**src/rtl/apb_master_arbiter_pkg.sv**
```systemverilog
// -----------------------------------------------------------------------------
// apb_master_arbiter_pkg
// Shared constants and types for the APB master arbiter slice.
//   ADDR_WIDTH / DATA_WIDTH / PSTRB_WIDTH : default APB bus geometry
//   NUM_SLAVES                            : number of PSEL lines
//   apb_mst_state_e                       : APB phase of the master FSM
//   slave_sel()                           : two address bits -> one-hot PSEL
// -----------------------------------------------------------------------------
package apb_master_arbiter_pkg;

    localparam int ADDR_WIDTH  = 32;
    localparam int DATA_WIDTH  = 32;
    localparam int PSTRB_WIDTH = DATA_WIDTH / 8;
    localparam int NUM_SLAVES  = 4;

    typedef enum logic [1:0] {
        MST_IDLE   = 2'd0,
        MST_SETUP  = 2'd1,
        MST_ACCESS = 2'd2
    } apb_mst_state_e;

    // The top two address bits pick one of four slaves.
    function automatic logic [NUM_SLAVES-1:0] slave_sel(input logic [1:0] code);
        case (code)
            2'd0:    slave_sel = 4'b0001;
            2'd1:    slave_sel = 4'b0010;
            2'd2:    slave_sel = 4'b0100;
            2'd3:    slave_sel = 4'b1000;
            default: slave_sel = 4'b0000;
        endcase
    endfunction

endpackage

```
**src/rtl/apb_master_arbiter_if.sv**
```systemverilog
// -----------------------------------------------------------------------------
// apb_master_arbiter_if
// Bundles the requester-side handshake and the APB bus of the arbiter.
//   requester side : req_valid/addr/write/wdata/strb/prot in,
//                    req_ack, resp_valid, resp_rdata, resp_err out
//   APB side       : PADDR, PPROT, PSEL, PENABLE, PWRITE, PWDATA, PSTRB out,
//                    PRDATA, PREADY, PSLVERR in
// Modport master is the arbiter's view; modport slave is the environment's.
// -----------------------------------------------------------------------------
interface apb_master_arbiter_if #(
    parameter int NUM_REQ    = 2,
    parameter int ADDR_WIDTH = apb_master_arbiter_pkg::ADDR_WIDTH,
    parameter int DATA_WIDTH = apb_master_arbiter_pkg::DATA_WIDTH
);
    localparam int PSTRB_WIDTH = DATA_WIDTH / 8;

    logic [NUM_REQ-1:0]             req_valid;
    logic [NUM_REQ*ADDR_WIDTH-1:0]  req_addr;
    logic [NUM_REQ-1:0]             req_write;
    logic [NUM_REQ*DATA_WIDTH-1:0]  req_wdata;
    logic [NUM_REQ*PSTRB_WIDTH-1:0] req_strb;
    logic [NUM_REQ*3-1:0]           req_prot;
    logic [NUM_REQ-1:0]             req_ack;
    logic [NUM_REQ-1:0]             resp_valid;
    logic [DATA_WIDTH-1:0]          resp_rdata;
    logic                           resp_err;

    logic [ADDR_WIDTH-1:0]          PADDR;
    logic [2:0]                     PPROT;
    logic [3:0]                     PSEL;
    logic                           PENABLE;
    logic                           PWRITE;
    logic [DATA_WIDTH-1:0]          PWDATA;
    logic [PSTRB_WIDTH-1:0]         PSTRB;
    logic [DATA_WIDTH-1:0]          PRDATA;
    logic                           PREADY;
    logic                           PSLVERR;

    modport master (
        input  req_valid, req_addr, req_write, req_wdata, req_strb, req_prot,
        output req_ack, resp_valid, resp_rdata, resp_err,
        output PADDR, PPROT, PSEL, PENABLE, PWRITE, PWDATA, PSTRB,
        input  PRDATA, PREADY, PSLVERR
    );

    modport slave (
        output req_valid, req_addr, req_write, req_wdata, req_strb, req_prot,
        input  req_ack, resp_valid, resp_rdata, resp_err,
        input  PADDR, PPROT, PSEL, PENABLE, PWRITE, PWDATA, PSTRB,
        output PRDATA, PREADY, PSLVERR
    );

endinterface

```
**src/rtl/apb_master_arbiter_rr_arbiter.sv**
```systemverilog
// -----------------------------------------------------------------------------
// apb_rr_arbiter
// Combinational round-robin grant. The search starts one above rr_ptr_i and
// wraps, so the last winner has the lowest priority.
//   req_valid_i : request vector
//   rr_ptr_i    : index of the last granted requester
//   grant_o     : one-hot grant
//   grant_idx_o : index of the granted requester
//   grant_any_o : at least one request is pending
// -----------------------------------------------------------------------------
module apb_rr_arbiter #(
    parameter int NUM_REQ = 2,
    parameter int IDXW    = $clog2(NUM_REQ)
) (
    input  logic [NUM_REQ-1:0] req_valid_i,
    input  logic [IDXW-1:0]    rr_ptr_i,
    output logic [NUM_REQ-1:0] grant_o,
    output logic [IDXW-1:0]    grant_idx_o,
    output logic               grant_any_o
);

    int cand_s;

    // First pending requester found walking upward from rr_ptr_i + 1.
    always_comb begin
        grant_o     = '0;
        grant_idx_o = '0;
        grant_any_o = 1'b0;
        cand_s      = 0;
        for (int i = 1; i <= NUM_REQ; i++) begin
            cand_s = (int'(rr_ptr_i) + i) % NUM_REQ;
            if (!grant_any_o && req_valid_i[cand_s[IDXW-1:0]]) begin
                grant_any_o                  = 1'b1;
                grant_o[cand_s[IDXW-1:0]]    = 1'b1;
                grant_idx_o                  = cand_s[IDXW-1:0];
            end else begin
                grant_any_o = grant_any_o;
            end
        end
    end

endmodule

```
**src/rtl/apb_master_arbiter.sv**
```systemverilog
// -----------------------------------------------------------------------------
// apb_master_arbiter
// APB master shared by NUM_REQ requesters. Round-robin arbitration in IDLE,
// then one SETUP cycle and an ACCESS phase held until PREADY. Every output is
// a register.
//   PCLK, PRESETn : clock, asynchronous active-low reset
//   bus (master)  : requester handshake + APB bus, see apb_master_arbiter_if
// Build option: APB_TIMEOUT_EN -- abort ACCESS with an error after
// TIMEOUT_CYCLES cycles without PREADY; otherwise ACCESS waits forever.
// -----------------------------------------------------------------------------
module apb_master_arbiter #(
    parameter int NUM_REQ        = 2,
    parameter int ADDR_WIDTH     = apb_master_arbiter_pkg::ADDR_WIDTH,
    parameter int DATA_WIDTH     = apb_master_arbiter_pkg::DATA_WIDTH,
    parameter int TIMEOUT_CYCLES = 16
) (
    input  logic                  PCLK,
    input  logic                  PRESETn,
    apb_master_arbiter_if.master  bus
);
    import apb_master_arbiter_pkg::*;

    localparam int PSTRB_WIDTH = DATA_WIDTH / 8;
    localparam int IDXW        = $clog2(NUM_REQ);

    apb_mst_state_e          state_q, state_d;
    logic [IDXW-1:0]         rr_ptr_q, rr_ptr_d;
    logic [IDXW-1:0]         gidx_q, gidx_d;
    logic [ADDR_WIDTH-1:0]   paddr_q, paddr_d;
    logic [2:0]              pprot_q, pprot_d;
    logic [3:0]              psel_q, psel_d;
    logic                    penable_q, penable_d;
    logic                    pwrite_q, pwrite_d;
    logic [DATA_WIDTH-1:0]   pwdata_q, pwdata_d;
    logic [PSTRB_WIDTH-1:0]  pstrb_q, pstrb_d;
    logic [NUM_REQ-1:0]      req_ack_q, req_ack_d;
    logic [NUM_REQ-1:0]      resp_valid_q, resp_valid_d;
    logic [DATA_WIDTH-1:0]   resp_rdata_q, resp_rdata_d;
    logic                    resp_err_q, resp_err_d;

    logic [NUM_REQ-1:0]      grant_s;
    logic [IDXW-1:0]         grant_idx_s;
    logic                    grant_any_s;
    logic [ADDR_WIDTH-1:0]   sel_addr_s;
    logic                    tmo_hit_s;

    apb_rr_arbiter #(.NUM_REQ(NUM_REQ), .IDXW(IDXW)) u_rr_arbiter (
        .req_valid_i (bus.req_valid),
        .rr_ptr_i    (rr_ptr_q),
        .grant_o     (grant_s),
        .grant_idx_o (grant_idx_s),
        .grant_any_o (grant_any_s)
    );

    assign sel_addr_s = bus.req_addr[int'(grant_idx_s)*ADDR_WIDTH +: ADDR_WIDTH];

`ifdef APB_TIMEOUT_EN
    localparam int CNTW = $clog2(TIMEOUT_CYCLES + 1);
    logic [CNTW-1:0] tmo_cnt_q, tmo_cnt_d;

    // Wait counter: cleared entering ACCESS, counts ACCESS cycles without PREADY.
    always_comb begin
        if (state_q == MST_SETUP) begin
            tmo_cnt_d = '0;
        end else if (state_q == MST_ACCESS && !bus.PREADY) begin
            tmo_cnt_d = tmo_cnt_q + {{(CNTW-1){1'b0}}, 1'b1};
        end else begin
            tmo_cnt_d = tmo_cnt_q;
        end
    end

    // Timeout counter register.
    always_ff @(posedge PCLK or negedge PRESETn) begin
        if (!PRESETn) begin
            tmo_cnt_q <= '0;
        end else begin
            tmo_cnt_q <= tmo_cnt_d;
        end
    end

    // Fires on the edge that would bring the counter to TIMEOUT_CYCLES.
    assign tmo_hit_s = (state_q == MST_ACCESS) && !bus.PREADY &&
                       (tmo_cnt_q == CNTW'(TIMEOUT_CYCLES - 1));
`else
    assign tmo_hit_s = 1'b0;
`endif

    // Next state and next values of every registered output.
    always_comb begin
        state_d      = state_q;
        rr_ptr_d     = rr_ptr_q;
        gidx_d       = gidx_q;
        paddr_d      = paddr_q;
        pprot_d      = pprot_q;
        psel_d       = psel_q;
        penable_d    = penable_q;
        pwrite_d     = pwrite_q;
        pwdata_d     = pwdata_q;
        pstrb_d      = pstrb_q;
        req_ack_d    = '0;
        resp_valid_d = '0;
        resp_rdata_d = resp_rdata_q;
        resp_err_d   = resp_err_q;
        case (state_q)
            MST_IDLE: begin
                if (grant_any_s) begin
                    gidx_d    = grant_idx_s;
                    rr_ptr_d  = grant_idx_s;
                    req_ack_d = grant_s;
                    paddr_d   = sel_addr_s;
                    pwrite_d  = bus.req_write[grant_idx_s];
                    pwdata_d  = bus.req_wdata[int'(grant_idx_s)*DATA_WIDTH +: DATA_WIDTH];
                    pprot_d   = bus.req_prot[int'(grant_idx_s)*3 +: 3];
                    // Strobes carry no meaning on reads and are driven low.
                    pstrb_d   = bus.req_write[grant_idx_s] ?
                                bus.req_strb[int'(grant_idx_s)*PSTRB_WIDTH +: PSTRB_WIDTH] :
                                {PSTRB_WIDTH{1'b0}};
                    psel_d    = slave_sel(sel_addr_s[ADDR_WIDTH-1 -: 2]);
                    state_d   = MST_SETUP;
                end else begin
                    state_d   = MST_IDLE;
                end
            end
            MST_SETUP: begin
                penable_d = 1'b1;
                state_d   = MST_ACCESS;
            end
            MST_ACCESS: begin
                // PREADY wins over a timeout on the same edge.
                if (bus.PREADY) begin
                    psel_d               = 4'b0000;
                    penable_d            = 1'b0;
                    resp_valid_d[gidx_q] = 1'b1;
                    resp_err_d           = bus.PSLVERR;
                    resp_rdata_d         = pwrite_q ? {DATA_WIDTH{1'b0}} : bus.PRDATA;
                    state_d              = MST_IDLE;
                end else if (tmo_hit_s) begin
                    psel_d               = 4'b0000;
                    penable_d            = 1'b0;
                    resp_valid_d[gidx_q] = 1'b1;
                    resp_err_d           = 1'b1;
                    resp_rdata_d         = {DATA_WIDTH{1'b0}};
                    state_d              = MST_IDLE;
                end else begin
                    state_d              = MST_ACCESS;
                end
            end
            default: begin
                psel_d    = 4'b0000;
                penable_d = 1'b0;
                state_d   = MST_IDLE;
            end
        endcase
    end

    // State, arbitration pointer and output registers.
    always_ff @(posedge PCLK or negedge PRESETn) begin
        if (!PRESETn) begin
            state_q      <= MST_IDLE;
            rr_ptr_q     <= IDXW'(NUM_REQ - 1);
            gidx_q       <= '0;
            paddr_q      <= '0;
            pprot_q      <= 3'b000;
            psel_q       <= 4'b0000;
            penable_q    <= 1'b0;
            pwrite_q     <= 1'b0;
            pwdata_q     <= '0;
            pstrb_q      <= '0;
            req_ack_q    <= '0;
            resp_valid_q <= '0;
            resp_rdata_q <= '0;
            resp_err_q   <= 1'b0;
        end else begin
            state_q      <= state_d;
            rr_ptr_q     <= rr_ptr_d;
            gidx_q       <= gidx_d;
            paddr_q      <= paddr_d;
            pprot_q      <= pprot_d;
            psel_q       <= psel_d;
            penable_q    <= penable_d;
            pwrite_q     <= pwrite_d;
            pwdata_q     <= pwdata_d;
            pstrb_q      <= pstrb_d;
            req_ack_q    <= req_ack_d;
            resp_valid_q <= resp_valid_d;
            resp_rdata_q <= resp_rdata_d;
            resp_err_q   <= resp_err_d;
        end
    end

    assign bus.PADDR      = paddr_q;
    assign bus.PPROT      = pprot_q;
    assign bus.PSEL       = psel_q;
    assign bus.PENABLE    = penable_q;
    assign bus.PWRITE     = pwrite_q;
    assign bus.PWDATA     = pwdata_q;
    assign bus.PSTRB      = pstrb_q;
    assign bus.req_ack    = req_ack_q;
    assign bus.resp_valid = resp_valid_q;
    assign bus.resp_rdata = resp_rdata_q;
    assign bus.resp_err   = resp_err_q;

endmodule

```
**src/flat_wrapper.sv**
```systemverilog
// flat-port wrapper written by rule: the top's interface ports become plain ports
module apb_master_arbiter_flat import apb_master_arbiter_pkg::*;
#(
    parameter int NUM_REQ        = 2,
    parameter int ADDR_WIDTH     = apb_master_arbiter_pkg::ADDR_WIDTH,
    parameter int DATA_WIDTH     = apb_master_arbiter_pkg::DATA_WIDTH,
    parameter int TIMEOUT_CYCLES = 16
)
  (PCLK, PRESETn, bus_req_valid, bus_req_addr, bus_req_write, bus_req_wdata, bus_req_strb, bus_req_prot, bus_req_ack, bus_resp_valid, bus_resp_rdata, bus_resp_err, bus_PADDR, bus_PPROT, bus_PSEL, bus_PENABLE, bus_PWRITE, bus_PWDATA, bus_PSTRB, bus_PRDATA, bus_PREADY, bus_PSLVERR);
  apb_master_arbiter_if #(.NUM_REQ(NUM_REQ), .ADDR_WIDTH(ADDR_WIDTH), .DATA_WIDTH(DATA_WIDTH)) bus_i ();
  input  logic PCLK;
  input  logic PRESETn;
  input wire logic [$bits(bus_i.req_valid)-1:0] bus_req_valid;
  input wire logic [$bits(bus_i.req_addr)-1:0] bus_req_addr;
  input wire logic [$bits(bus_i.req_write)-1:0] bus_req_write;
  input wire logic [$bits(bus_i.req_wdata)-1:0] bus_req_wdata;
  input wire logic [$bits(bus_i.req_strb)-1:0] bus_req_strb;
  input wire logic [$bits(bus_i.req_prot)-1:0] bus_req_prot;
  output wire logic [$bits(bus_i.req_ack)-1:0] bus_req_ack;
  output wire logic [$bits(bus_i.resp_valid)-1:0] bus_resp_valid;
  output wire logic [$bits(bus_i.resp_rdata)-1:0] bus_resp_rdata;
  output wire logic [$bits(bus_i.resp_err)-1:0] bus_resp_err;
  output wire logic [$bits(bus_i.PADDR)-1:0] bus_PADDR;
  output wire logic [$bits(bus_i.PPROT)-1:0] bus_PPROT;
  output wire logic [$bits(bus_i.PSEL)-1:0] bus_PSEL;
  output wire logic [$bits(bus_i.PENABLE)-1:0] bus_PENABLE;
  output wire logic [$bits(bus_i.PWRITE)-1:0] bus_PWRITE;
  output wire logic [$bits(bus_i.PWDATA)-1:0] bus_PWDATA;
  output wire logic [$bits(bus_i.PSTRB)-1:0] bus_PSTRB;
  input wire logic [$bits(bus_i.PRDATA)-1:0] bus_PRDATA;
  input wire logic [$bits(bus_i.PREADY)-1:0] bus_PREADY;
  input wire logic [$bits(bus_i.PSLVERR)-1:0] bus_PSLVERR;
  assign bus_i.req_valid = bus_req_valid;
  assign bus_i.req_addr = bus_req_addr;
  assign bus_i.req_write = bus_req_write;
  assign bus_i.req_wdata = bus_req_wdata;
  assign bus_i.req_strb = bus_req_strb;
  assign bus_i.req_prot = bus_req_prot;
  assign bus_req_ack = bus_i.req_ack;
  assign bus_resp_valid = bus_i.resp_valid;
  assign bus_resp_rdata = bus_i.resp_rdata;
  assign bus_resp_err = bus_i.resp_err;
  assign bus_PADDR = bus_i.PADDR;
  assign bus_PPROT = bus_i.PPROT;
  assign bus_PSEL = bus_i.PSEL;
  assign bus_PENABLE = bus_i.PENABLE;
  assign bus_PWRITE = bus_i.PWRITE;
  assign bus_PWDATA = bus_i.PWDATA;
  assign bus_PSTRB = bus_i.PSTRB;
  assign bus_i.PRDATA = bus_PRDATA;
  assign bus_i.PREADY = bus_PREADY;
  assign bus_i.PSLVERR = bus_PSLVERR;
  apb_master_arbiter #(.NUM_REQ(NUM_REQ), .ADDR_WIDTH(ADDR_WIDTH), .DATA_WIDTH(DATA_WIDTH), .TIMEOUT_CYCLES(TIMEOUT_CYCLES)) u_core (.PCLK(PCLK), .PRESETn(PRESETn), .bus(bus_i));
endmodule
```
**config.mk**
```make
export PLATFORM = ihp-sg13g2
export DESIGN_NAME = apb_master_arbiter_flat
export DESIGN_NICKNAME = d
export VERILOG_FILES = /design/src/rtl/apb_master_arbiter_pkg.sv /design/src/rtl/apb_master_arbiter_if.sv /design/src/rtl/apb_master_arbiter_rr_arbiter.sv /design/src/rtl/apb_master_arbiter.sv /design/src/flat_wrapper.sv
export SDC_FILE = /design/constraint.sdc
export NUM_CORES = 1
export LEC_CHECK = 0
export BUFFER_PORTS_ARGS = -buffer_cell sg13g2_buf_2
export CORE_MARGIN = 20
export CORE_UTILIZATION = 35
export DETAILED_ROUTE_END_ITERATION = 8
export PLACE_DENSITY = 0.66
export SLEW_MARGIN = 25
export SYNTH_ARGS = -nofsm -noshare
export SYNTH_HDL_FRONTEND = slang
export SYNTH_SLANG_ARGS = --single-unit
```
**constraint.sdc**
```tcl
create_clock -name PCLK -period 3 [get_ports PCLK]
set_input_delay 0.45 -clock PCLK [delete_from_list [all_inputs] [get_ports PCLK]]
set_output_delay 0.45 -clock PCLK [all_outputs]
set_load 0.02 [all_outputs]
```
**ihp-sg13g2_excerpts/config.mk**
```make
# Excerpt of ihp-sg13g2/config.mk
# The design's config.mk overrides what is set with ?=.
export DONT_USE_CELLS += \
sg13g2_lgcp_1 \
sg13g2_sighold \
sg13g2_slgcp_1 \
sg13g2_dfrbp_2
export MIN_ROUTING_LAYER    ?= Metal2
export MAX_ROUTING_LAYER    ?= Metal5
```
**ihp-sg13g2_excerpts/tech.lef**
```lef
# Excerpt of ihp-sg13g2/lef/sg13g2_tech.lef
LAYER Metal2
  TYPE ROUTING ;
  DIRECTION VERTICAL ;
  PITCH 0.48 ;
  WIDTH 0.20 ;
END Metal2
LAYER Metal3
  TYPE ROUTING ;
  DIRECTION HORIZONTAL ;
  PITCH 0.42 ;
  WIDTH 0.20 ;
END Metal3
LAYER Metal4
  TYPE ROUTING ;
  DIRECTION VERTICAL ;
  PITCH 0.48 ;
  WIDTH 0.20 ;
END Metal4
LAYER Metal5
  TYPE ROUTING ;
  DIRECTION HORIZONTAL ;
  PITCH 0.42 ;
  WIDTH 0.20 ;
END Metal5
# Excerpt of ihp-sg13g2/lef/sg13g2_stdcell.lef
SITE CoreSite
  CLASS CORE ;
  SIZE 0.48 BY 3.78 ;
END CoreSite
```
**ihp-sg13g2_excerpts/setRC.tcl**
```tcl
# Excerpt of ihp-sg13g2/setRC.tcl
# kohm/um and pF/um, for estimates until the routed wires are extracted.
set_layer_rc -layer Metal2 -resistance 2.53519E-03 -capacitance 1.69121E-04
set_layer_rc -layer Metal3 -resistance 1.54329E-03 -capacitance 1.82832E-04
set_layer_rc -layer Metal4 -resistance 6.31424E-04 -capacitance 1.66454E-04
set_layer_rc -layer Metal5 -resistance 6.84051E-04 -capacitance 8.57431E-05
set_wire_rc -signal -resistance 2.07259E-03 -capacitance 1.73072E-04
set_wire_rc -clock -resistance 2.48603E-03 -capacitance 1.44812E-04
```
**ihp-sg13g2_excerpts/cells.lib**
```liberty
/* Excerpt of the cell library that the flow read, with its values unchanged. It holds, for a
   selection of cell families, the type with the most instances after synthesis of run 1. Some cells
   of the worst setup path after layout of run 1 are included. Delay tables are given for some arcs
   of that path, cut to the rows and columns near its slews and loads. Of an arc's conditions, only
   those that set its delay on the path are kept. Other cells, attributes and tables are omitted. */
/* ihp-sg13g2/lib/sg13g2_stdcell_typ_1p20V_25C.lib */
library (sg13g2_stdcell_typ_1p20V_25C) {
  delay_model : table_lookup;
  capacitive_load_unit (1,pf);
  leakage_power_unit : "1pW";
  time_unit : "1ns";
  voltage_unit : "1V";
  nom_temperature : 25;
  nom_voltage : 1.2;
  operating_conditions (sg13g2_stdcell_typ_1p20V_25C) {
    process : 1;
    temperature : 25;
    voltage : 1.2;
  }
  lu_table_template (TIMING_DELAY_7x7ds1) {
    variable_1 : input_net_transition;
    variable_2 : total_output_net_capacitance;
  }
  cell (sg13g2_buf_1) {
    area : 7.2576;
    pin (X) {
      direction : "output";
      function : "A";
      timing () {
        related_pin : "A";
        timing_sense : positive_unate;
        timing_type : combinational;
        cell_rise (TIMING_DELAY_7x7ds1) {
          index_1 ("0.0186, 0.0966, 0.174, 0.3294");
          index_2 ("0.0234, 0.039, 0.0648");
          values ( \
            "0.115315, 0.158891, 0.230819", \
            "0.149228, 0.192875, 0.26469", \
            "0.170779, 0.214343, 0.286279", \
            "0.202704, 0.246186, 0.317797" \
          );
        }
      }
    }
    pin (A) {
      direction : "input";
      capacitance : 0.00226339;
      rise_capacitance : 0.00229273;
      fall_capacitance : 0.00223405;
    }
  }
  cell (sg13g2_dfrbpq_1) {
    area : 48.9888;
    cell_leakage_power : 510.516;
    pin (Q) {
      direction : "output";
      function : "IQ";
      timing () {
        related_pin : "CLK";
        timing_sense : non_unate;
        timing_type : rising_edge;
        cell_fall (TIMING_DELAY_7x7ds1) {
          index_1 ("0.0186, 0.0966, 0.174");
          index_2 ("0.001, 0.0234");
          values ( \
            "0.154285, 0.209118", \
            "0.191894, 0.246853", \
            "0.217177, 0.272107" \
          );
        }
      }
    }
    pin (CLK) {
      direction : "input";
      capacitance : 0.00276968;
      rise_capacitance : 0.00296935;
      fall_capacitance : 0.00253673;
    }
    pin (D) {
      direction : "input";
      capacitance : 0.00141962;
      rise_capacitance : 0.00140953;
      fall_capacitance : 0.00142972;
    }
    pin (RESET_B) {
      direction : "input";
      capacitance : 0.00508666;
      rise_capacitance : 0.00509659;
      fall_capacitance : 0.00507838;
    }
    ff (IQ,IQN) {
      clear : "RESET_B'";
      clocked_on : "CLK";
      next_state : "D";
    }
  }
  cell (sg13g2_inv_2) {
    area : 7.2576;
    pin (Y) {
      direction : "output";
      function : "!(A)";
      timing () {
        related_pin : "A";
        timing_sense : negative_unate;
        timing_type : combinational;
        cell_rise (TIMING_DELAY_7x7ds1) {
          index_1 ("0.174, 0.3294, 0.6408");
          index_2 ("0.001, 0.0468, 0.078");
          values ( \
            "0.0413265, 0.160105, 0.210484", \
            "0.0504743, 0.212087, 0.275556", \
            "0.0607632, 0.287058, 0.372857" \
          );
        }
      }
    }
    pin (A) {
      direction : "input";
      capacitance : 0.00567488;
      rise_capacitance : 0.0057764;
      fall_capacitance : 0.00557335;
    }
  }
  cell (sg13g2_mux2_1) {
    area : 18.144;
    cell_leakage_power : 246.339;
    pin (X) {
      direction : "output";
      function : "(!S*A0)+(S*A1)";
      timing () {
        related_pin : "S";
        timing_sense : negative_unate;
        timing_type : combinational;
        when : "(A0 * !A1)";
        cell_fall (TIMING_DELAY_7x7ds1) {
          index_1 ("0.174, 0.3294");
          index_2 ("0.001, 0.0234");
          values ( \
            "0.193266, 0.259153", \
            "0.223782, 0.289763" \
          );
        }
      }
    }
    pin (A0) {
      direction : "input";
      capacitance : 0.00278055;
      rise_capacitance : 0.00282301;
      fall_capacitance : 0.00273808;
    }
    pin (A1) {
      direction : "input";
      capacitance : 0.00288461;
      rise_capacitance : 0.0029269;
      fall_capacitance : 0.00284232;
    }
    pin (S) {
      direction : "input";
      capacitance : 0.00505031;
      rise_capacitance : 0.00509659;
      fall_capacitance : 0.00500403;
    }
  }
  cell (sg13g2_nand2_1) {
    area : 7.2576;
    cell_leakage_power : 81.2456;
    pin (Y) {
      direction : "output";
      function : "!(A*B)";
    }
    pin (A) {
      direction : "input";
      capacitance : 0.00288593;
      rise_capacitance : 0.00292764;
      fall_capacitance : 0.00284422;
    }
    pin (B) {
      direction : "input";
      capacitance : 0.00297812;
      rise_capacitance : 0.00309603;
      fall_capacitance : 0.0028602;
    }
  }
  cell (sg13g2_nor2_2) {
    area : 10.8864;
    pin (Y) {
      direction : "output";
      function : "!(A+B)";
      timing () {
        related_pin : "A";
        timing_sense : negative_unate;
        timing_type : combinational;
        cell_rise (TIMING_DELAY_7x7ds1) {
          index_1 ("0.0186, 0.0966");
          index_2 ("0.001, 0.0234, 0.039");
          values ( \
            "0.0393946, 0.106203, 0.15156", \
            "0.0627281, 0.136898, 0.183051" \
          );
        }
      }
    }
    pin (A) {
      direction : "input";
      capacitance : 0.00580332;
      rise_capacitance : 0.0057576;
      fall_capacitance : 0.00584904;
    }
    pin (B) {
      direction : "input";
      capacitance : 0.00560432;
      rise_capacitance : 0.00575112;
      fall_capacitance : 0.00545751;
    }
  }
  cell (sg13g2_o21ai_1) {
    area : 9.072;
    cell_leakage_power : 126.64;
    pin (Y) {
      direction : "output";
      function : "!((A1+A2)*B1)";
      timing () {
        related_pin : "B1";
        timing_sense : negative_unate;
        timing_type : combinational;
        when : "(!A1 * A2)";
        cell_fall (TIMING_DELAY_7x7ds1) {
          index_1 ("0.0966, 0.174, 0.3294");
          index_2 ("0.001, 0.0234, 0.039, 0.0648");
          values ( \
            "0.0513187, 0.164905, 0.230136, 0.336448", \
            "0.0623565, 0.198658, 0.268314, 0.376429", \
            "0.0764785, 0.250706, 0.332275, 0.450627" \
          );
        }
      }
    }
    pin (A1) {
      direction : "input";
      capacitance : 0.00337155;
      rise_capacitance : 0.00346418;
      fall_capacitance : 0.00327892;
    }
    pin (A2) {
      direction : "input";
      capacitance : 0.0033406;
      rise_capacitance : 0.00352754;
      fall_capacitance : 0.00315366;
    }
    pin (B1) {
      direction : "input";
      capacitance : 0.00320963;
      rise_capacitance : 0.00329962;
      fall_capacitance : 0.00311964;
    }
  }
}
```
; ---- After elaboration in Yosys (flattened, before gate mapping)
; Cells that the tools add are included.
[word_totals]
regBits = 118
out_inout_bits = 114
wordCells = 84
inputBits = 182
[classes]
n_eq_ne = 7
reduce_logical = 11
addsub = 2
shift = 4
magnitude_cmp = 7
muxes = 35
n_bitwise = 3
n_mul = 1
[ops]
columns = cell, count
row1 = $shiftx A64 B7 Y32, 2
row2 = $mux W32, 2
row3 = $shiftx A6 B32 Y3, 1
row4 = $mux W1, 16
row5 = $pmux W4 S4, 1
row6 = $mux W2, 7
row7 = $mux W4, 3
row8 = $pmux W4 S3, 1
row9 = $lt A1 B2 Y1 const B, 4
row10 = $shiftx A8 B4 Y4, 1
row11 = $eq A2 B2 Y1 const B, 3
row12 = $pmux W2 S3, 1
row13 = $reduce_and A2 Y1, 3
row14 = $eq A2 B1 Y1 const B, 2
row15 = $logic_and A1 B1 Y1, 4
row16 = $logic_not A2 Y1, 2
row17 = $demux W1 S1, 3
row18 = $ge A1 B1 Y1 const B, 3
row19 = $mul A1 B2 Y3 const B, 1
row20 = $pmux W1 S3, 1
row21 = $reduce_and A3 Y1, 1
row22 = $add A1 B1 Y1 const B, 2
row23 = $ne A2 B1 Y1 const B, 1
row24 = $ne A2 B2 Y1 const B, 1
row25 = 3 further kinds, 4

; ---- Longest topological paths before layout
; Gate-level depths: netlist of run 1.
[logic_depth]
word_depth = 12
depth_mapped = 7

; ---- Hierarchy
; From an unflattened synthesis of run 1, not the netlist that was laid out.
[hier_totals]
cells_unflattened = 442
area_unflattened_um2 = 10207.8
[by_module_without_submodules]
columns = mod, area_each_um2, instances, cells_each, seq_area_each_um2
row1 = apb_master_arbiter, 10158.8, 1, 436, 5780.7
row2 = apb_rr_arbiter, 49.0, 1, 6, 0.0

; ---- Worst setup path before layout of run 1
; OpenSTA, ideal clock, no wires.
[synth_path]
path_type = input -> register
from = input bus_req_valid[0]
to = register u_core.paddr_q[10] (netlist: u_core.bus.PADDR[10])
arrival_ns = 1.112
path_buffers = 3
t_required_ns = 2.878
setup_time_ns = 0.122
stages = 7
slack_ns = 1.766
cell_sequence = nand2b_1 > buf_4 > and2_1 > buf_8 > buf_16 > mux2_1 > mux2_1
[synth_between]
elab_chain_cells = 7
elab_cells_between_ends = 12
cone_classes = 1 x shift / 8 x mux / 3 x reduce/logical
[synth_rtl]
columns = element, line
row1 = "start, declared", flat_wrapper.sv:13  ; input wire logic [$bits(bus_i.req_valid)-1:0] bus_req_valid;
row2 = $mux W1 (implied by the code) (2 in a row), apb_master_arbiter_rr_arbiter.sv:32  ; if (!grant_any_o && req_valid_i[cand_s[IDXW-1:0]]) begin
row3 = $mux W1, apb_master_arbiter_rr_arbiter.sv:32
row4 = $logic_not A1 Y1, apb_master_arbiter_rr_arbiter.sv:32
row5 = $logic_and A1 B1 Y1, apb_master_arbiter_rr_arbiter.sv:32
row6 = $mux W1, apb_master_arbiter_rr_arbiter.sv:32
row7 = $shiftx A64 B7 Y32 or $reduce_and A2 Y1 (tied branches), -
row8 = "end signal, assigned", apb_master_arbiter.sv:177  ; paddr_q <= paddr_d;
row9 = "end, declared", apb_master_arbiter.sv:29  ; logic [ADDR_WIDTH-1:0] paddr_q, paddr_d;
; Parallel ways exist; a longest one is shown, timed or not. The select of a mux whose other input is x is not followed.
; A chain may end at the register's enable or synchronous reset.

; ---- Final worst setup path of run 1
[layout_path]
from = register u_core.state_q[0]
to = register u_core.paddr_q[19] (netlist: u_core.bus.PADDR[19])
[layout_between]
elab_chain_cells = 2
[layout_rtl]
columns = element, line
row1 = "start, declared", apb_master_arbiter.sv:26  ; apb_mst_state_e state_q, state_d;
row2 = "start signal, assigned", apb_master_arbiter.sv:174  ; state_q <= state_d;
row3 = $logic_not A2 Y1, apb_master_arbiter.sv:104  ; case (state_q)
row4 = $reduce_and A2 Y1 (no source line), -
; No other way between the ends.

; ---- The excerpt's cells in the synthesized netlist of run 1
[synth_cells_by_type]
columns = cell, count, total_area_um2
row1 = dfrbpq_1, 118, 5780.7
row2 = o21ai_1, 80, 725.8
row3 = mux2_1, 62, 1124.9
row4 = nand2_1, 42, 304.8
row5 = buf_1, 8, 58.1
row6 = nor2_2, 1, 10.9
row7 = inv_2, 1, 7.3
row8 = other types (16), 174, 1705.8
row9 = total, 486, 9718.2

; ---- Cell delays on the worst setup path of the routed design of run 1
; Loads are pin plus wire capacitance. Wire resistance can move a delay away from a plain table lookup.
[layout_path_start]
path_type = register -> register
launch_clk_at_ns = 0.3604
[layout_arcs]
columns = cell, arc, edges, wire_delay_in_ns, input_slew_ns, fanout, output_load_pF, arc_delay_ns
row1 = dfrbpq_1, CLK->Q, rise->fall, 0.0000, 0.0230, 5, 0.0205, 0.2041
row2 = nor2_2, A->Y, fall->rise, 0.0001, 0.0705, 5, 0.0249, 0.1306
row3 = o21ai_1, B1->Y, rise->fall, 0.0005, 0.1191, 6, 0.0292, 0.1994
row4 = inv_2, A->Y, fall->rise, 0.0002, 0.1823, 5, 0.0207, 0.0939
row5 = buf_1, A->X, rise->rise, 0.0002, 0.0767, 6, 0.0363, 0.1761
row6 = buf_1, A->X, rise->rise, 0.0008, 0.1532, 6, 0.0389, 0.2077
row7 = buf_1, A->X, rise->rise, 0.0008, 0.1640, 8, 0.0454, 0.2291
row8 = mux2_1, S->X, rise->fall, 0.0004, 0.1898, 1, 0.0020, 0.1993
[layout_path_end]
arrival_ns = 1.8034
t_required_ns = 3.2441
slack_ns = 1.4406

==> flow_metrics.py, run 1 <==
metrics = {
    "clocking": {
        "clock_latency_ns": 0.37,
        "clkSinkCount": 118,
        "clk_pin_slew_ns": 0.02,
        "cts_buffers": 49,
        "cts_buffer_depth": 3,
        "cts_setup_buffers": 0,
        "cts.repair.resized": 0,
        "ctsHoldBuffers": 0,
        "cts-root-buf": "buf_8",
        "tritoncts": "done",
        "htreeDepth": 5,
    },
    "global_routing": {
        "antenna_found_initial": 0,
        "metal4_usage_pct": 0,
        "overflow": 0,
        "grt_usage_pct": 8.04,
        "grt_use_metal2_pct": 17.9,
        "use_metal3_pct": 14.5,
        "busiest_layer": "Metal2",
        "grt_first_pass_wirelength_microns": 37400,
        "grt_pass1_vias": 5145,
        "grt_max_degree": 17,
    },
    "detailed_routing": {
        "num_vias": 4599,
        "wl_microns": 25900,
        "drcViolationCount": 0,
        "dr.pass1.iters": 4,
        "viasPerCell": 5.32,
        "ant_nets": 0,
        "wl_per_cell_microns": 30.0,
        "first_iter_violations": 160,
    },
    "power": {
        "finalPower_w": 0.00759,
        "power_leakage_nw": 933,
        "ir_drop_mv": 5.22,
        "powerDensity_mw_per_mm2": 546,
    },
    "timing": {
        "hold_viol_final": 0,
        "period_share_pct": 52.0,
        "rsz0062_at_grt": "false",
        "fmax_mhz": 641,
        "setup_viol": 0,
        "layout_min_cycle_time_ns": 1.56,
        "drv_fanout": 1,
        "final_max_slew_viol_count": 0,
        "finalSetupTns_ns": 0,
        "tightest_slew_ns": 0.321,
        "fin_skew_ns": 0.00641,
        "slew_headroom_pct": 87.2,
    },
    "yosys": {
        "synthesis.area_sq_mm": 0.00972,
        "postSynthCellCount": 486,
        "ys_top_cells_by_area": "dfrbpq_1 (59%), mux2_1 (12%), o21ai_1 (7.5%)",
        "synth.top_cell.area_share_pct": 59.5,
        "syn-num-nets": 668,
        "yosys.area.top_type": "dfrbpq_1",
        "synth_warnings": 1,
        "syn_avg_cell_area_sq_um": 20.0,
        "ys_ff_latch": 118,
        "ys_seq_area_share_pct": 59.5,
        "synth_cell_type_count": 23,
    },
    "die": {
        "dieHeight_microns": 207,
        "die_area_sq_mm": 0.0427,
        "die_x_microns": 207,
        "ios": 296,
        "start_util_pct": 36.0,
        "rows": 43,
        "tap_cells": 0,
        "coreArea_sq_mm": 0.0270,
    },
    "cells_and_area": {
        "final_common_cell": "buf_2",
        "finalNetCount": 1039,
        "most-common-layout-cells": "buf_2 (296), dfrbpq_1 (118), o21ai_1 (80), mux2_1 (62), buf_1 (59)",
        "drive_gt1_share_pct": 40.1,
        "fin_cells": 865,
        "final_util_pct": 51.5,
        "diodes": 0,
        "areaGrowthSynthToFinish_pct": 43.1,
    },
    "critical_path": {
        "critPathLaunch": "u_core.state_q[0]",
        "required_ns": 3.24,
        "worstSetupEndpointType": "flop",
        "worstPathArrival_ns": 1.80,
        "reg2reg_from": "u_core.state_q[0]",
        "critical_path_class": "flop to flop",
        "cp_max_fo": 8,
        "critical_path.startpoint_type": "flop",
    },
    "place": {
        "portBuffers": 295,
        "hpwl_microns": 21200,
        "dp_cells": 806,
        "gp_congestion": 0.632,
    },
    "status": {
        "violations": "max-fanout violations",
        "status": "finished with violations",
    },
    "hold_path": {
        "worstHoldStart": "bus_PRDATA[6]",
        "min_path_type": "input pin to flop",
    },
    "job": {
        "drv_cap": 0,
    },
}
==> metal layers <==
metal / wire [microns] / up-vias
Metal5: 0 / -
Metal3: 13100 / 26
Metal1: - / 2518
Metal2: 12700 / 2055
Metal4: 107 / 0
==> state kept, by name (all words and copies together) (netlist names) <==
signal / flops
u_core.bus.PADDR: 32
u_core.bus.PENABLE: 1
u_core.bus.PPROT: 3
u_core.bus.PSEL: 4
u_core.bus.PSTRB: 4
u_core.bus.PWDATA: 32
u_core.bus.PWRITE: 1
u_core.bus.req_ack: 2
u_core.bus.resp_err: 1
u_core.bus.resp_rdata: 32
u_core.bus.resp_valid: 2
u_core.gidx_q: 1
u_core.rr_ptr_q: 1
u_core.state_q: 2
==> area by class of cell <==
class                      instances  area, sq um
clock buffer                      49         1500
sequential                       118         5780
inverter                          42          230
timing repair buffer             355         3110
clock inverter                    10         54.4
multi-input combinational        291         3220
fill                            1503        13100
==> through the flow <==
stage	setup slack, ns	hold WS, ns	instance area (sq um)
2_1_floorplan	1.77	0.242	9720
3_3_place_gp	1.26	0.271	12300
3_5_place_dp	1.20	0.276	12300
4_1_cts	1.43	0.237	13900
5_1_grt	1.29	0.235	13900
6_report	1.44	0.260	13900
==> worst paths after layout <==
path / slack (ns) / end / cells after the start
max reg2reg: 1.44 / u_core.bus.PADDR[19] / 7
min: 0.26 / u_core.bus.resp_rdata[6] / 3
min reg2reg: 0.28 / u_core.bus.resp_rdata[16] / 2
max: 1.44 / u_core.bus.PADDR[19] / 7
min in group asynchronous: 0.32 / u_core.bus.PSEL[1] / 1
max in group asynchronous: 1.93 / u_core.bus.resp_rdata[27] / 4
==> logic make-up after synthesis <==
kind of cell,count (synthesis),synth area share (%)
simple gates,97,8.46
compound gates,132,13.1
mux,62,11.6
flops,118,59.5
buf+inv,77,7.36
==> critical path, cell delays in order, from the launching register on <==
cell and delay (ns):
dfrbpq_1 0.20, nor2_2 0.13, o21ai_1 0.20, inv_2 0.09, buf_1 0.18, buf_1 0.21, buf_1 0.23, mux2_1 0.20
==> report_power, final <==
part | total, W | switching, W | internal, W
registers | 0.00330 | 0.000213 | 0.00309
clock network | 0.00221 | 0.000621 | 0.00159
logic | 0.00208 | 0.00118 | 0.000899
total | 0.00759 | 0.00202 | 0.00557
==> synthesized netlist by cell type (all sizes together) <==
| master | count |
|---|---|
| nor2 | 2 |
| buf | 35 |
| a22oi | 40 |
| a21oi | 10 |
| and3 | 3 |
| dfrbpq | 118 |
| nand3 | 8 |
| nand2b | 37 |
| and2 | 1 |
| or2 | 1 |
| o21ai | 80 |
| nand2 | 42 |
| nand3b | 2 |
| a21o | 2 |
| nor2b | 1 |
| inv | 42 |
| mux2 | 62 |
Note: power is estimated with default switching activity, not from simulation.
==> inputs of run 2 (changes only) <==
clock period = 1.5 ns   (was 3 ns; I/O delays follow)
==> run 2 against run 1 <==
  * The flow still finishes with violations (max-fanout violations)
  * Global-route usage up 0.11 points
  * Worst hold slack worse by 0.22 ns
  * Non-clock buffer count up 13
  * Final area up 1.3%
  * Clock power up 100%
  * Power up 100%
  * Die area unchanged
  * Combinational power up 100%
  * Critical endpoint is now u_core.bus.PADDR[3]
  * Largest cell class unchanged
==> flow_metrics.py, run 2 (synthesis results as in run 1) <==
metrics = {
    "status": {
        "status": "finished with violations",
        "violations": "max-fanout violations",
    },
    "power": {
        "ir_drop_mv": 17.0,
        "powerDensity_mw_per_mm2": 1080,
        "power_leakage_nw": 914,
    },
    "die": {
        "die_x_microns": 207,
        "coreArea_sq_mm": 0.0270,
        "ios": 296,
        "die_area_sq_mm": 0.0427,
        "rows": 43,
        "tap_cells": 0,
        "start_util_pct": 36.0,
        "dieHeight_microns": 207,
    },
    "global_routing": {
        "antenna_found_initial": 0,
        "grt_max_degree": 17,
        "grt_first_pass_wirelength_microns": 37700,
        "grt_usage_pct": 8.15,
        "grt_pass1_vias": 5084,
        "overflow": 0,
    },
    "cells_and_area": {
        "diodes": 0,
        "final_common_cell": "buf_2",
        "most-common-layout-cells": "buf_2 (303), dfrbpq_1 (118), o21ai_1 (80), mux2_1 (62), buf_1 (59)",
        "final_util_pct": 52.2,
        "finalNetCount": 1052,
        "areaGrowthSynthToFinish_pct": 45.0,
        "drive_gt1_share_pct": 41.0,
    },
    "timing": {
        "hold_viol_final": 0,
        "fin_skew_ns": 0.00369,
        "rsz0062_at_grt": "false",
        "tightest_slew_ns": 0.251,
        "layout_min_cycle_time_ns": 1.28,
        "period_share_pct": 85.5,
        "fmax_mhz": 780,
        "finalSetupTns_ns": 0,
        "setup_viol": 0,
        "drv_fanout": 1,
        "final_max_slew_viol_count": 0,
        "slew_headroom_pct": 90.0,
        "fin_ws_ns": 0.217,
    },
    "detailed_routing": {
        "dr.pass1.iters": 4,
        "drcViolationCount": 0,
        "ant_nets": 0,
        "route.metal4.wl_microns": 303,
        "dr_wl_metal3_microns": 13200,
        "first_iter_violations": 177,
        "wl_metal2_microns": 12800,
        "wl_microns": 26400,
        "num_vias": 4667,
        "viasPerCell": 5.32,
        "wl_per_cell_microns": 30.1,
    },
    "critical_path": {
        "rrSetupSlack_ns": 0.22,
        "critical_path_class": "flop to flop",
        "required_ns": 1.74,
        "worstRegToRegCells": 5,
        "worstSetupEndpointType": "flop",
        "cp_max_fo": 8,
        "critical_path.startpoint_type": "flop",
        "worstPathArrival_ns": 1.53,
    },
    "clocking": {
        "cts_buffers": 49,
        "cts_setup_buffers": 0,
        "htreeDepth": 5,
        "cts-root-buf": "buf_8",
        "ctsHoldBuffers": 0,
        "tritoncts": "done",
        "cts_buffer_depth": 3,
        "clk_pin_slew_ns": 0.02,
        "cts.repair.resized": 0,
        "clkSinkCount": 118,
        "clock_latency_ns": 0.36,
    },
    "place": {
        "hpwl_microns": 21400,
        "gp_congestion": 0.630,
        "portBuffers": 295,
        "place_ws_ns": 0.126,
    },
    "job": {
        "drv_cap": 0,
    },
    "hold_path": {
        "min_path_type": "input pin to flop",
        "worstHoldPathCells": 3,
    },
}
==> run 2: cell types whose count changed in the layout (fill, tap and decap cells not counted) <==
cell	change
buf_2	+7
buf_8	+4
buf_4	+2
==> run 2: final timing paths <==
kind                                       endpoint             from
hold / removal             u_core.bus.resp_rdata[7]    bus_PRDATA[7]
setup reg to reg                u_core.bus.PADDR[3]  u_core.rr_ptr_q
hold reg to reg            u_core.bus.resp_valid[0]    u_core.gidx_q
min in group asynchronous        u_core.bus.PSEL[0]          PRESETn
max in group asynchronous      u_core.bus.PADDR[16]          PRESETn
setup / recovery                u_core.bus.PADDR[3]  u_core.rr_ptr_q
==> run 2: area by class of cell <==
| type | count | area, sq um |
|---|---|---|
| clock buffers | 49 | 1500 |
| clock inverters | 10 | 54.4 |
| fillers | 1554 | 12900 |
| inverters | 42 | 230 |
| multi-input cells | 291 | 3220 |
| flip-flops and latches | 118 | 5780 |
| repair buffers | 368 | 3300 |
==> run 2: metal layers <==
metal   track usage [%]  share of wire (%)  up-vias
Metal5                0                  0        -
Metal1                -                  -     2543
Metal3             14.6                 50       46
Metal4                0                1.1        0
Metal2             18.4                 49     2078
==> run 2: where the power goes <==
group          switching (W)  internal [W]
clock network        0.00125       0.00317
logic                0.00236       0.00187
registers           0.000433       0.00618
total                0.00405        0.0112
==> run 2: stage by stage <==
step | total power, W | hold WS [ns] | cell area [sq um] | instances
2_1_floorplan | 0.00914 | 0.242 | 9720 | 486
3_3_place_gp | 0.0109 | 0.271 | 12500 | 818
3_5_place_dp | 0.0109 | 0.275 | 12500 | 819
4_1_cts | 0.0154 | 0.0129 | 14100 | 878
5_1_grt | 0.0160 | 0.00711 | 14100 | 878
6_report | 0.0153 | 0.0365 | 14100 | 878
==> run 2: worst max-delay path, cell delays in order, from the launching register on <==
cell	delay, ns
dfrbpq_1	0.19
nand2b_1	0.15
and2_1	0.23
buf_1	0.25
mux2_1	0.22
mux2_1	0.12
